File: src/rtl/and_08_sequencer.sv
// -----------------------------------------------------------------------------
// and_08_sequencer
//
// Scheduling front-end of the emulator's AND unit. Two requesters share a
// single 74xx08 quad AND gate model (and_08). Each 8-bit AND is executed as
// two nibble passes through that one chip: low nibble in LO, high nibble in HI.
// Requests are arbitrated round-robin and operands are registered at
// acceptance.
//
// Handshake: a requester raises reqN and holds it, with stable aN/bN, until it
// sees ackN. Operands are sampled only at the accepting edge, which is an edge
// taken in IDLE. ackN is a one-cycle pulse during DONE, and y holds the full
// result for that whole cycle. Keeping reqN high after ackN counts as a new
// request at the next IDLE edge. Requests seen outside IDLE are not queued.
//
// Ports:
//   clk        in   rising-edge clock
//   reset      in   synchronous, active-high reset
//   req0/req1  in   request from requester 0 / 1
//   a0/b0      in   [7:0] operands of requester 0
//   a1/b1      in   [7:0] operands of requester 1
//   ack0/ack1  out  one-cycle "y holds your result" pulse
//   y          out  [7:0] result register
//   busy       out  high while an operation is in flight (LO, HI, DONE)
//   grant      out  index of the requester being served (valid while busy)
//   dbg_state  out  [1:0] current FSM state (0 IDLE, 1 LO, 2 HI, 3 DONE)
// -----------------------------------------------------------------------------

// Quad 2-input AND (74xx08 model). Plain 4-state AND, so X behaviour passes
// through unchanged: 0 & X = 0, 1 & X = X.
module and_08 (
   input  logic [3:0] a,
   input  logic [3:0] b,
   output logic [3:0] y
);
   assign y = a & b;
endmodule

module and_08_sequencer #(
   parameter bit FIRST_GRANT = 1'b0
) (
   input  logic       clk,
   input  logic       reset,
   input  logic       req0,
   input  logic [7:0] a0,
   input  logic [7:0] b0,
   output logic       ack0,
   input  logic       req1,
   input  logic [7:0] a1,
   input  logic [7:0] b1,
   output logic       ack1,
   output logic [7:0] y,
   output logic       busy,
   output logic       grant,
   output logic [1:0] dbg_state
);

   typedef enum logic [1:0] {
      IDLE = 2'd0,
      LO   = 2'd1,
      HI   = 2'd2,
      DONE = 2'd3
   } state_t;

   state_t     state_q;
   logic [7:0] op_a_q;
   logic [7:0] op_b_q;
   logic [7:0] y_q;
   logic       grant_q;
   logic       last_grant_q;

   logic       win_d;
   logic [3:0] gate_a;
   logic [3:0] gate_b;
   logic [3:0] gate_y;

   // Round-robin: a lone request wins outright; on contention the requester
   // that was not served last wins.
   always_comb begin
      win_d = 1'b0;
      if (req0 && req1) begin
         win_d = ~last_grant_q;
      end else if (req1) begin
         win_d = 1'b1;
      end
   end

   // Gate inputs come only from the operand registers, one nibble per state,
   // so X bits in one nibble can never reach the other nibble's write.
   always_comb begin
      gate_a = 4'b0000;
      gate_b = 4'b0000;
      case (state_q)
         LO: begin
            gate_a = op_a_q[3:0];
            gate_b = op_b_q[3:0];
         end
         HI: begin
            gate_a = op_a_q[7:4];
            gate_b = op_b_q[7:4];
         end
         default: begin
            gate_a = 4'b0000;
            gate_b = 4'b0000;
         end
      endcase
   end

   and_08 u_and_08 (
      .a (gate_a),
      .b (gate_b),
      .y (gate_y)
   );

   always_ff @(posedge clk) begin
      if (reset) begin
         state_q      <= IDLE;
         op_a_q       <= 8'h00;
         op_b_q       <= 8'h00;
         y_q          <= 8'h00;
         grant_q      <= 1'b0;
         last_grant_q <= ~FIRST_GRANT;
      end else begin
         case (state_q)
            IDLE: begin
               if (req0 || req1) begin
                  grant_q <= win_d;
                  op_a_q  <= win_d ? a1 : a0;
                  op_b_q  <= win_d ? b1 : b0;
                  state_q <= LO;
               end
            end
            LO: begin
               y_q[3:0] <= gate_y;
               state_q  <= HI;
            end
            HI: begin
               y_q[7:4] <= gate_y;
               state_q  <= DONE;
            end
            DONE: begin
               last_grant_q <= grant_q;
               state_q      <= IDLE;
            end
            default: state_q <= IDLE;
         endcase
      end
   end

   // Acks are decoded from state so they line up exactly with DONE.
   assign ack0      = (state_q == DONE) && !grant_q;
   assign ack1      = (state_q == DONE) &&  grant_q;
   assign busy      = (state_q != IDLE);
   assign grant     = grant_q;
   assign y         = y_q;
   assign dbg_state = state_q;

endmodule

File: config.mk
export PLATFORM = asap7
export DESIGN_NAME = and_08_sequencer
export DESIGN_NICKNAME = d
export VERILOG_FILES = /design/src/rtl/and_08_sequencer.sv
export SDC_FILE = /design/constraint.sdc
export NUM_CORES = 1
export LEC_CHECK = 0
export BUFFER_PORTS_ARGS = -buffer_cell BUFx2_ASAP7_75t_R
export CAP_MARGIN = 20
export CORE_ASPECT_RATIO = 1.4
export CORE_MARGIN = 1
export CORE_UTILIZATION = 52
export CORNER = BC
export CTS_CLUSTER_SIZE = 16
export DETAILED_ROUTE_END_ITERATION = 8
export GPL_TIMING_DRIVEN = 0
export PLACE_DENSITY = 0.85
export SETUP_SLACK_MARGIN = 40.0
export SLEW_MARGIN = 20
export SYNTH_ARGS = -nofsm -noshare
export SYNTH_HDL_FRONTEND = slang
export SYNTH_HIERARCHICAL = 1
export SYNTH_MINIMUM_KEEP_SIZE = 0
export SYNTH_SLANG_ARGS = --single-unit
File: constraint.sdc
# times in ps, capacitances in fF
create_clock -name clk -period 230 [get_ports clk]
set_input_delay 46 -clock clk [delete_from_list [all_inputs] [get_ports clk]]
set_output_delay 46 -clock clk [all_outputs]
set_load 0.5 [all_outputs]
==> results of run 1 <==
-- cell type report --
type / instances / area [um2] / area share (%)
plain buffers: 12 / 1.40 / 5.16
repair buffers: 52 / 3.86 / 14.2
clock buffers: 4 / 0.335 / 1.24
inverters: 15 / 0.729 / 2.69
flip-flops and latches: 28 / 8.16 / 30.1
multi-input cells: 107 / 11.1 / 40.8
well taps: 54 / 1.57 / 5.80
-- critical path, stage by stage (launching register included) --
cell,delay (ps)
DFFHQNx1,42
BUFx6f,16
INVx4,9
AND3x4,21
BUFx2,13
-- logic make-up after synthesis --
| kind of cell | count (synthesis) | synth area share, % |
|---|---|---|
| AO/OA/AOI/OAI | 63 | 32.2 |
| AND/OR/NAND/NOR | 44 | 19.5 |
| flip-flops | 28 | 38.5 |
| buffers and inverters | 27 | 9.83 |
-- metal layers --
layer / global-route usage (%) / routed length, um / up-vias
M1: - / - / 670
M2: 13.7 / 137 / 855
M3: 18.7 / 239 / 78
M4: 2.79 / 33 / 30
M5: 2.81 / 21 / 0
M6: 0 / 0 / 0
M7: 0 / 0 / -
-- sequential cells by signal, indices dropped and copies added, names as in the netlist --
register and flops:
op_a_q 8, op_b_q 8, y 8, dbg_state 2
grant 1, last_grant_q 1
-- placed cells by master, fill, tap and decap left out, drive strengths merged --
master,instances
AND2,20
AND3,2
AO21,25
AOI21,1
BUF,68
DFFHQN,28
INV,15
NAND2,20
OA21,2
OA211,25
OAI21,2
OAI22,8
OR3,2
-- power by group through the flow --
stage	registers (mW)	logic, mW	clock network (mW)
2_1_floorplan	0.232	0.113	0
3_3_place_gp	0.233	0.141	0
3_5_place_dp	0.233	0.144	0
4_1_cts	0.227	0.148	0.0836
5_1_grt	0.228	0.155	0.0872
6_report	0.227	0.148	0.0825
-- how the worst max path moves through the flow --
stage / start / end / cells past startpoint
final: dbg_state[1]$_SDFFE_PP0P_ / ack0 / 4
after global routing: dbg_state[0]$_SDFFE_PP0P_ / ack0 / 4
after CTS: dbg_state[1]$_SDFFE_PP0P_ / ack0 / 4
after detailed placement: dbg_state[1]$_SDFFE_PP0P_ / y[5]$_SDFFE_PP0P_ / 7
after global placement: dbg_state[1]$_SDFFE_PP0P_ / y[5]$_SDFFE_PP0P_ / 7
after floorplan: dbg_state[1]$_SDFFE_PP0P_ / y[2]$_SDFFE_PP0P_ / 7
-- through the flow --
| stage | worst slack [ps] | util [%] | hold WS (ps) | std cells |
|---|---|---|---|---|
| finish | 42.9 | 69.7 | 10.9 | 272 |
| global route | 39.1 | 69.7 | 10.4 | 272 |
| CTS | 42.2 | 69.5 | 10.9 | 272 |
| detailed placement | 44.6 | 67.6 | 52.6 | 265 |
| global placement | 46.2 | 67.6 | 51.8 | 265 |
| floorplan | 56.6 | - | 40.7 | 162 |
-- what timing repair did --
action,CTS,global route
gates cloned,0,0
setup buffers,3,0
setup endpoints to repair,1,2
resized for setup,3,2
==> qor.yml, run 1 <==
power.switching_mw: 0.133
slew_headroom_pct: 85.7
dp_hpwl_um: 355
power_frac_comb_pct: 32.4
clock-root-buffer: "BUFx2"
crit_path_start_kind: "flip-flop"
core_um2: 39.0
overflow: 0
fin_skew_ps: 3.54
worstHoldEndpoint: "dbg_state[1]$_SDFFE_PP0P_"
worstMarginPinSlew_ps: 45.8
end_kind: "output port"
drive_above_1_share_pct: 54.6
via_count: 1633
fmax_ghz: 5.34
power.internal_mw: 0.324
worstRegToRegCells: 7
finalCritPeriodShare_pct: 81.3
drc: 0
r2r_end: "y[2]$_SDFFE_PP0P_"
clk_pin_slew_ps: 34
synth_top_area_cell: "DFFHQNx1"
grt_pass1_wl_um: 713
synth_ff_type: "DFFHQNx1"
async_reset_ff_share_pct: 0
die_width_um: 7.40
cts_buffer_depth: 2
min-delay-path-class: "in -> reg"
start_util_pct: 54.4
cp.required_ps: 184
syn_area_um2: 21.2
finalPower_mw: 0.457
ant_nets: 0
synth.top_cell.area_share_pct: 38.5
grt_max_degree: 16
num_rows: 27
dr.pass1.iters: 4
final_cell_area_um2: 27.1
synth_cells: 162
synthTopCellsByArea: "DFFHQNx1 38%, OA211x2 14%, AO21x1 10%, NAND2x1 7.8%, AND2x2 6.6%"
syn_nets: 198
period_needed_ps: 187
rsz0062_at_grt: "true"
worst_ir_drop_vdd_mv: 9.58
cts_tree: "done"
leakage_nw: 16.9
syn2layout_area_growth_pct: 28.0
routed_wl_um: 432
wl_per_cell_um: 1.59
die_y_um: 9.56
r2r_start: "dbg_state[0]$_SDFFE_PP0P_"
synth.most_common_cell: "DFFHQNx1"
seqPwrFrac_pct: 49.5
drt-initial-drc-count: 17
switching_share_pct: 29.1
ctsHoldBuffers: 0
numCtsBuffers: 3
die_area_um2: 70.7
clock_latency_ps: 38
hold_depth: 2
vias_per_cell: 6.00
grt_usage_pct: 7.96
place.gp.congestion: 0.491
fin_nets: 255
n_fill_cell: 232
yosys_warnings: 33
cts_sinks: 28
clockPowerShare_pct: 18.0
netlist_top_cells_count: "28 x DFFHQNx1, 25 x AO21x1, 25 x OA211x2"
critPathKind: "reg -> out"
crit_fanout: 8
slew_viol_final: 0
syn_avg_cell_area_um2: 0.131
setup_violations: 0
pin_count: 50
min_from: "reset"
power_density_nw_per_um2: 16800
htreeDepth: 1
max_cap_viol_count: 0
rrSetupSlack_ps: 47
io_buffers: 49
final-hold-violation-count: 0
run_status: "complete, no violations"
setup_tns_ps: 0
placed_area_um2: 26.4
grt_pass1_vias: 1759
yosysUniqueCellTypes: 19
n_antenna_cell: 0
synth-seq-cells: 28
synth-seq-area-share_pct: 38.5
crit_arrival_ps: 141
Note: power is estimated with default switching activity, not from simulation.
==> run 2, diff against run 1 <==
--- a/config.mk
+++ b/config.mk
@@ -5,16 +5,17 @@
 export SDC_FILE = /design/constraint.sdc
 export NUM_CORES = 1
 export LEC_CHECK = 0
+export ABC_AREA = 1
 export BUFFER_PORTS_ARGS = -buffer_cell BUFx2_ASAP7_75t_R
 export CAP_MARGIN = 20
 export CORE_ASPECT_RATIO = 1.4
 export CORE_MARGIN = 1
-export CORE_UTILIZATION = 52
+export CORE_UTILIZATION = 54
 export CORNER = BC
 export CTS_CLUSTER_SIZE = 16
 export DETAILED_ROUTE_END_ITERATION = 8
 export GPL_TIMING_DRIVEN = 0
-export PLACE_DENSITY = 0.85
+export PLACE_DENSITY = 0.86
 export SETUP_SLACK_MARGIN = 40.0
 export SLEW_MARGIN = 20
 export SYNTH_ARGS = -nofsm -noshare
==> constraint.sdc (replaced) <==
# times in ps, capacitances in fF
create_clock -name clk -period 180 [get_ports clk]
set_input_delay 36 -clock clk [delete_from_list [all_inputs] [get_ports clk]]
set_output_delay 36 -clock clk [all_outputs]
set_load 0.5 [all_outputs]
==> qor.yml, run 2 <==
run_status: "complete, no violations"
seqPwrFrac_pct: 43.2  # -6.3 points
drive_above_1_share_pct: 47.6  # -7.0 points
synth_top_area_cell: "DFFHQNx1"
grt_max_degree: 17  # +1
synth.top_cell.area_share_pct: 32.6  # -5.9 points
post-route-util_pct: 78.1  # +8.5 points
power_frac_comb_pct: 40.9  # +8.5 points
clock_latency_ps: 39  # +2 ps
fmax_ghz: 5.68
final_cells: 352  # +29%
crit_buf_inv: 2  # -1
grt_pass1_wl_um: 793  # +11%
dp_slack_ps: -3.54  # -48.2 ps
clk_pin_slew_ps: 37  # +4 ps
rsz0062_at_grt: "true"
setup_tns_ps: 0  # unchanged
die_y_um: 10.1  # +5.2%
netlist_top_cells_count: "48 x INVx1, 41 x AOI21x1, 28 x DFFHQNx1"
core_um2: 44.8  # +15%
place.gp.congestion: 0.485  # -1.3%
n_antenna_cell: 0  # unchanged
route.m4.wl_um: 37  # +12%
clockPowerShare_pct: 15.8  # -2.2 points
synth_ff_type: "DFFHQNx1"
n_fill_cell: 204  # -12%
final-hold-violation-count: 0  # unchanged
r2r_start: "dbg_state[1]$_SDFFE_PP0P_"
grt_usage_pct: 8.01  # +0.056 points
syn2layout_area_growth_pct: 39.8
m3_length_um: 261  # +9.2%
grt_pass1_vias: 1958  # +11%
worstRegToRegCells: 8  # +1
overflow: 0  # unchanged
ctsHoldBuffers: 0  # unchanged
yosys_warnings: 33  # unchanged
dp_hpwl_um: 351  # -1.1%
slew_viol_final: 0  # unchanged
pin_count: 50  # unchanged
crit_end: "ack1"
cp_cell_sequence: "INVx3 > AND3x1 > BUFx3"
critPathKind: "reg -> out"
routed_wl_um: 487  # +13%
syn_avg_cell_area_um2: 0.118  # -10%
r2r_end: "y[6]$_SDFFE_PP0P_"
end_kind: "output port"
seqCellArea_um2: 8.19  # +0.36%
die_area_um2: 78.0  # +10%
m2_length_um: 153  # +12%
synth_cells: 213  # +31%
leakage_nw: 21.4  # +26%
io_buffers: 48  # -2.0%
crit_slowest_cell: "DFFHQNx2"
slew_headroom_pct: 74.9  # -11 points
cts_tree: "done"
yosysUniqueCellTypes: 21  # +2
hold_ws_ps: 8.20  # -2.73 ps
worst_ir_drop_vdd_mv: 9.71  # +1.3%
syn_nets: 249  # +26%
fin_nets: 331  # +30%
async_reset_ff_share_pct: 0  # unchanged
setup_violations: 0  # unchanged
num_rows: 29  # +7.4%
ant_nets: 0  # unchanged
crit_fanout: 4  # -4
final_cell_mix: "43 x INVx1, 42 x BUFx2, 41 x AOI21x1"
dp.cells: 319  # +20%
cts_sinks: 28  # unchanged
wl_per_cell_um: 1.38  # -13%
highest_layer: "M5"
via_count: 1950  # +19%
drc: 0  # unchanged
htreeDepth: 1  # unchanged
power_density_nw_per_um2: 18400  # +9.3%
finalPower_mw: 0.645  # +41%
path_depth: 3  # -1
finalCritPeriodShare_pct: 97.9
syn_area_um2: 25.0  # +18%
fin_skew_ps: 3.32  # -0.222 ps
hold_depth: 3  # +1
slowest_delay_ps: 54  # +12 ps
max_cap_viol_count: 0  # unchanged
cp.required_ps: 144  # -40 ps
start_util_pct: 55.9  # +1.5 points
worstMarginPinSlew_ps: 80.4  # +34.6 ps
vias_per_cell: 5.54  # -7.7%
min-delay-path-class: "in -> reg"
power.internal_mw: 0.423  # +30%
switching_share_pct: 34.4  # +5.3 points
period_needed_ps: 176
crit_arrival_ps: 140  # about the same
layout_commonest_cell: "INVx1"
crit_path_start_kind: "flip-flop"
multiInputGateArea_um2: 14.4  # +30%
clock-root-buffer: "BUFx2"
dr.pass1.iters: 2  # -2
numCtsBuffers: 3  # unchanged
path_delay_family: "flip-flops"
die_width_um: 7.76  # +4.8%
synthTopCellsByArea: "DFFHQNx1 33%, AOI21x1 19%, INVx1 8.4%, OAI21x1 7.5%, NAND2x1 6.6%"
synth.most_common_cell: "INVx1"
worst_slack_ps: 3.80  # -39.1 ps
placed_area_um2: 31.3  # +19%
synth-seq-cells: 28  # unchanged
final_cell_area_um2: 35.0  # +29%
rrSetupSlack_ps: 6  # -41 ps
drt-initial-drc-count: 11  # -6
synth-seq-area-share_pct: 32.6  # -5.9 points
startpoint: "dbg_state[0]$_SDFFE_PP0P_"
power.switching_mw: 0.222  # +66%
cts_buffer_depth: 2  # unchanged
run 2: changes by cell type in the layout (fill, tap and decap cells not counted), moves of 6 or more:
cell | previous run | this run
AO22x2 | 0 | 7
NOR2x2 | 0 | 13
OA211x2 | 25 | 1
BUFx2 | 58 | 42
AND2x2 | 16 | 0
OAI21x1 | 2 | 16
INVx3 | 1 | 7
OA21x2 | 2 | 10
NOR2x1 | 0 | 7
OAI22x1 | 8 | 0
BUFx3 | 2 | 34
INVx1 | 13 | 43
AO21x1 | 25 | 0
AOI21x1 | 1 | 41
run 2: how the worst min path moves through the flow:
stage                                   endpoint  slack (ps)              startpoint
after floorplan           op_a_q[0]$_SDFFE_PP0P_          41                   a1[0]
after global placement    op_b_q[7]$_SDFFE_PP0P_          46  op_b_q[7]$_SDFFE_PP0P_
after detailed placement       y[0]$_SDFFE_PP0P_          46       y[0]$_SDFFE_PP0P_
after CTS                 op_a_q[0]$_SDFFE_PP0P_           8                   a1[0]
after global routing      op_a_q[0]$_SDFFE_PP0P_           7                   a1[0]
final                     op_a_q[0]$_SDFFE_PP0P_           8                   a1[0]
run 2: logic make-up after synthesis:
logic type,after synthesis,synth area share [%]
buf+inv,61,13.5
compound gates,76,35.3
simple gates,48,18.6
flops,28,32.6
run 2: final cells by class:
| cell class | count | share of cell area, % |
|---|---|---|
| multi-input combinational | 124 | 41.0 |
| sequential | 28 | 23.4 |
| timing repair buffer | 77 | 19.3 |
| inverter | 51 | 7.08 |
| tap | 58 | 4.83 |
| buffer | 10 | 3.54 |
| clock buffer | 3 | 0.624 |
| clock inverter | 1 | 0.208 |
run 2: power groups by stage:
| stage | registers [mW] | logic (mW) | clock network, mW |
|---|---|---|---|
| after global routing | 0.280 | 0.275 | 0.107 |
| after floorplan | 0.288 | 0.169 | 0 |
| after global placement | 0.288 | 0.208 | 0 |
| after detailed placement | 0.289 | 0.210 | 0 |
| final | 0.279 | 0.264 | 0.102 |
| after CTS | 0.278 | 0.251 | 0.102 |
run 2: worst register-to-register path, stage delays in order (launching register included):
cell	delay, ps
DFFHQNx2	54
BUFx3	19
NOR2x2	13
BUFx6f	17
AO22x2	18
AND2x4	15
INVx3	5
AOI21x1	9
OA21x2	18
run 2: routing by layer:
metal | vias to the layer above | global-route usage [%]
M7 | - | 0
M6 | 0 | 0
M5 | 0 | 4.64
M4 | 29 | 2.48
M3 | 88 | 17.5
M2 | 1006 | 14.2
M1 | 827 | -
run 2: repair_timing:
item,4_1_cts,5_1_grt
gates resized for setup,17,10
setup endpoints to repair,32,40
setup buffers,20,8
cloned,1,0
pin swaps,4,1
==> run 3, diff against run 2 <==
==> constraint.sdc (replaced) <==
# times in ps, capacitances in fF
create_clock -name clk -period 170 [get_ports clk]
set_input_delay 34 -clock clk [delete_from_list [all_inputs] [get_ports clk]]
set_output_delay 34 -clock clk [all_outputs]
set_load 0.5 [all_outputs]
==> qor.yml, run 3 (same netlist as run 2, synthesis figures left out) <==
cts_buffer_depth: 2  # unchanged
slowest_delay_ps: 54  # about the same
die_area_um2: 78.0  # unchanged
power.switching_mw: 0.245  # +10%
n_antenna_cell: 0  # unchanged
critPathKind: "reg -> out"
crit_path_start_kind: "flip-flop"
min-delay-path-class: "in -> reg"
hold_ws_ps: 6.78  # -1.42 ps
num_rows: 29  # unchanged
power_frac_comb_pct: 44.0  # +3.1 points
clk_pin_slew_ps: 36  # about the same
switching_share_pct: 34.0  # -0.37 points
worstMarginPinSlew_ps: 82.4  # +2.07 ps
vias_per_cell: 5.59  # +0.84%
cp.required_ps: 136  # -8 ps
overflow: 0  # unchanged
seqCellArea_um2: 8.19  # unchanged
placed_area_um2: 31.7  # +1.4%
start_util_pct: 55.9  # unchanged
crit_arrival_ps: 140  # about the same
setup_violations: 10  # +10
clock-root-buffer: "BUFx2"
place.gp.congestion: 0.480  # -1.0%
die_width_um: 7.76  # unchanged
run_status: "finished with violations"
slew_headroom_pct: 74.2  # -0.65 points
crit_slowest_cell: "DFFHQNx2"
drive_above_1_share_pct: 52.0  # +4.4 points
min_from: "b1[2]"
layout_commonest_cell: "INVx1"
finalCritPeriodShare_pct: 102
clock_latency_ps: 39  # about the same
grt_pass1_vias: 2174  # +11%
via_count: 2011  # +3.1%
fin_nets: 339  # +2.4%
failed_checks: "setup timing"
multiInputGateArea_um2: 14.8  # +3.3%
routed_wl_um: 542  # +11%
max_cap_viol_count: 0  # unchanged
cp_cell_sequence: "INVx3 > AND3x1 > BUFx3"
wl_per_cell_um: 1.51  # +8.8%
clockPowerShare_pct: 14.9  # -0.9 points
drc: 0  # unchanged
fmax_ghz: 5.75
dp_hpwl_um: 344  # -1.9%
power.internal_mw: 0.475  # +12%
drt-initial-drc-count: 9  # -2
worst_slack_ps: -3.91  # -7.71 ps
fin_skew_ps: 4.46  # +1.14 ps
final_cell_area_um2: 37.0  # +5.7%
cts_tree: "done"
power_density_nw_per_um2: 19400  # +5.6%
core_um2: 44.8  # unchanged
crit_fanout: 4  # unchanged
rsz0062_at_grt: "true"
grt_pass1_wl_um: 900  # +13%
r2r_start: "dbg_state[1]$_SDFFE_PP0P_"
grt_usage_pct: 9.10  # +1.1 points
end_kind: "output port"
leakage_nw: 23.5  # +10%
period_needed_ps: 174
htreeDepth: 1  # unchanged
dr.pass1.iters: 2  # unchanged
worst_ir_drop_vdd_mv: 10.5  # +8.1%
die_y_um: 10.1  # unchanged
slew_viol_final: 0  # unchanged
setup_tns_ps: -17.2  # -17.2 ps
final_cell_mix: "43 x INVx1, 42 x BUFx2, 41 x AOI21x1"
syn2layout_area_growth_pct: 47.8
n_fill_cell: 210  # +2.9%
grt_max_degree: 16  # -1
io_buffers: 48  # unchanged
finalPower_mw: 0.720  # +12%
ant_nets: 0  # unchanged
seqPwrFrac_pct: 41.0  # -2.2 points
startpoint: "dbg_state[0]$_SDFFE_PP0P_"
final-hold-violation-count: 0  # unchanged
pin_count: 50  # unchanged
numCtsBuffers: 3  # unchanged
cts_sinks: 28  # unchanged
[run 3: cell types whose count changed in the layout (fill, tap and decap cells not counted), moves of 2 or more]
cell,change
BUFx3,+2
NOR2x2,+7
NOR2x1,-7
BUFx6f,+5
BUFx12f,+3
INVx3,-2
[run 3: power by group through the flow]
| stage | clock (mW) | combinational [mW] | sequential (mW) |
|---|---|---|---|
| after detailed placement | 0 | 0.229 | 0.306 |
| after floorplan | 0 | 0.185 | 0.305 |
| final | 0.108 | 0.317 | 0.295 |
| after global routing | 0.113 | 0.328 | 0.296 |
| after CTS | 0.106 | 0.306 | 0.295 |
| after global placement | 0 | 0.227 | 0.305 |
[run 3: metrics by stage]
step	instances	utilization, %	setup WS, ps
2_1_floorplan	213	-	-2.94
3_3_place_gp	319	70.7	-13.2
3_5_place_dp	319	70.7	-14.4
4_1_cts	354	81.3	-3.20
5_1_grt	360	82.6	-8.81
6_report	360	82.6	-3.91
[run 3: final timing paths]
path	to	slack, ps	depth (start not counted)
max	ack1	-4	3
min reg2reg	op_a_q[4]$_SDFFE_PP0P_	48	3
min	op_b_q[2]$_SDFFE_PP0P_	7	3
max reg2reg	y[0]$_SDFFE_PP0P_	-3	9
[run 3: timing repair]
item / in CTS / in global routing
endpoints found under the setup margin: 40 / 40
setup buffers: 29 / 6
pin swaps: 10 / 3
cloned: 2 / 0
hold buffers: 0 / 0
endpoints found under the hold margin: 0 / 0
resized for setup: 44 / 2
[run 3: area by class of cell]
class	instances	area share, %
repair buffers	85	22.2
multi-input cells	124	40.1
plain buffers	10	3.47
clock buffers	4	0.788
flip-flops and latches	28	22.1
inverters	51	6.73
well taps	58	4.57
[run 3: worst max-delay path, delay by kind of cell (launching register included)]
kind / cells / cell delay, ps
flops: 1 / 54
buf+inv: 2 / 25
simple gates: 1 / 22
[run 3: metal layers]
layer | share of wire (%) | up-vias | global-route usage (%) | wire length (um)
M1 | - | 843 | - | -
M2 | 30 | 1046 | 15.7 | 163
M3 | 57 | 92 | 21.9 | 310
M4 | 6.6 | 30 | 2.27 | 36
M5 | 5.7 | 0 | 3.71 | 31
M6 | 0 | 0 | 0 | 0
M7 | 0 | - | 0 | 0
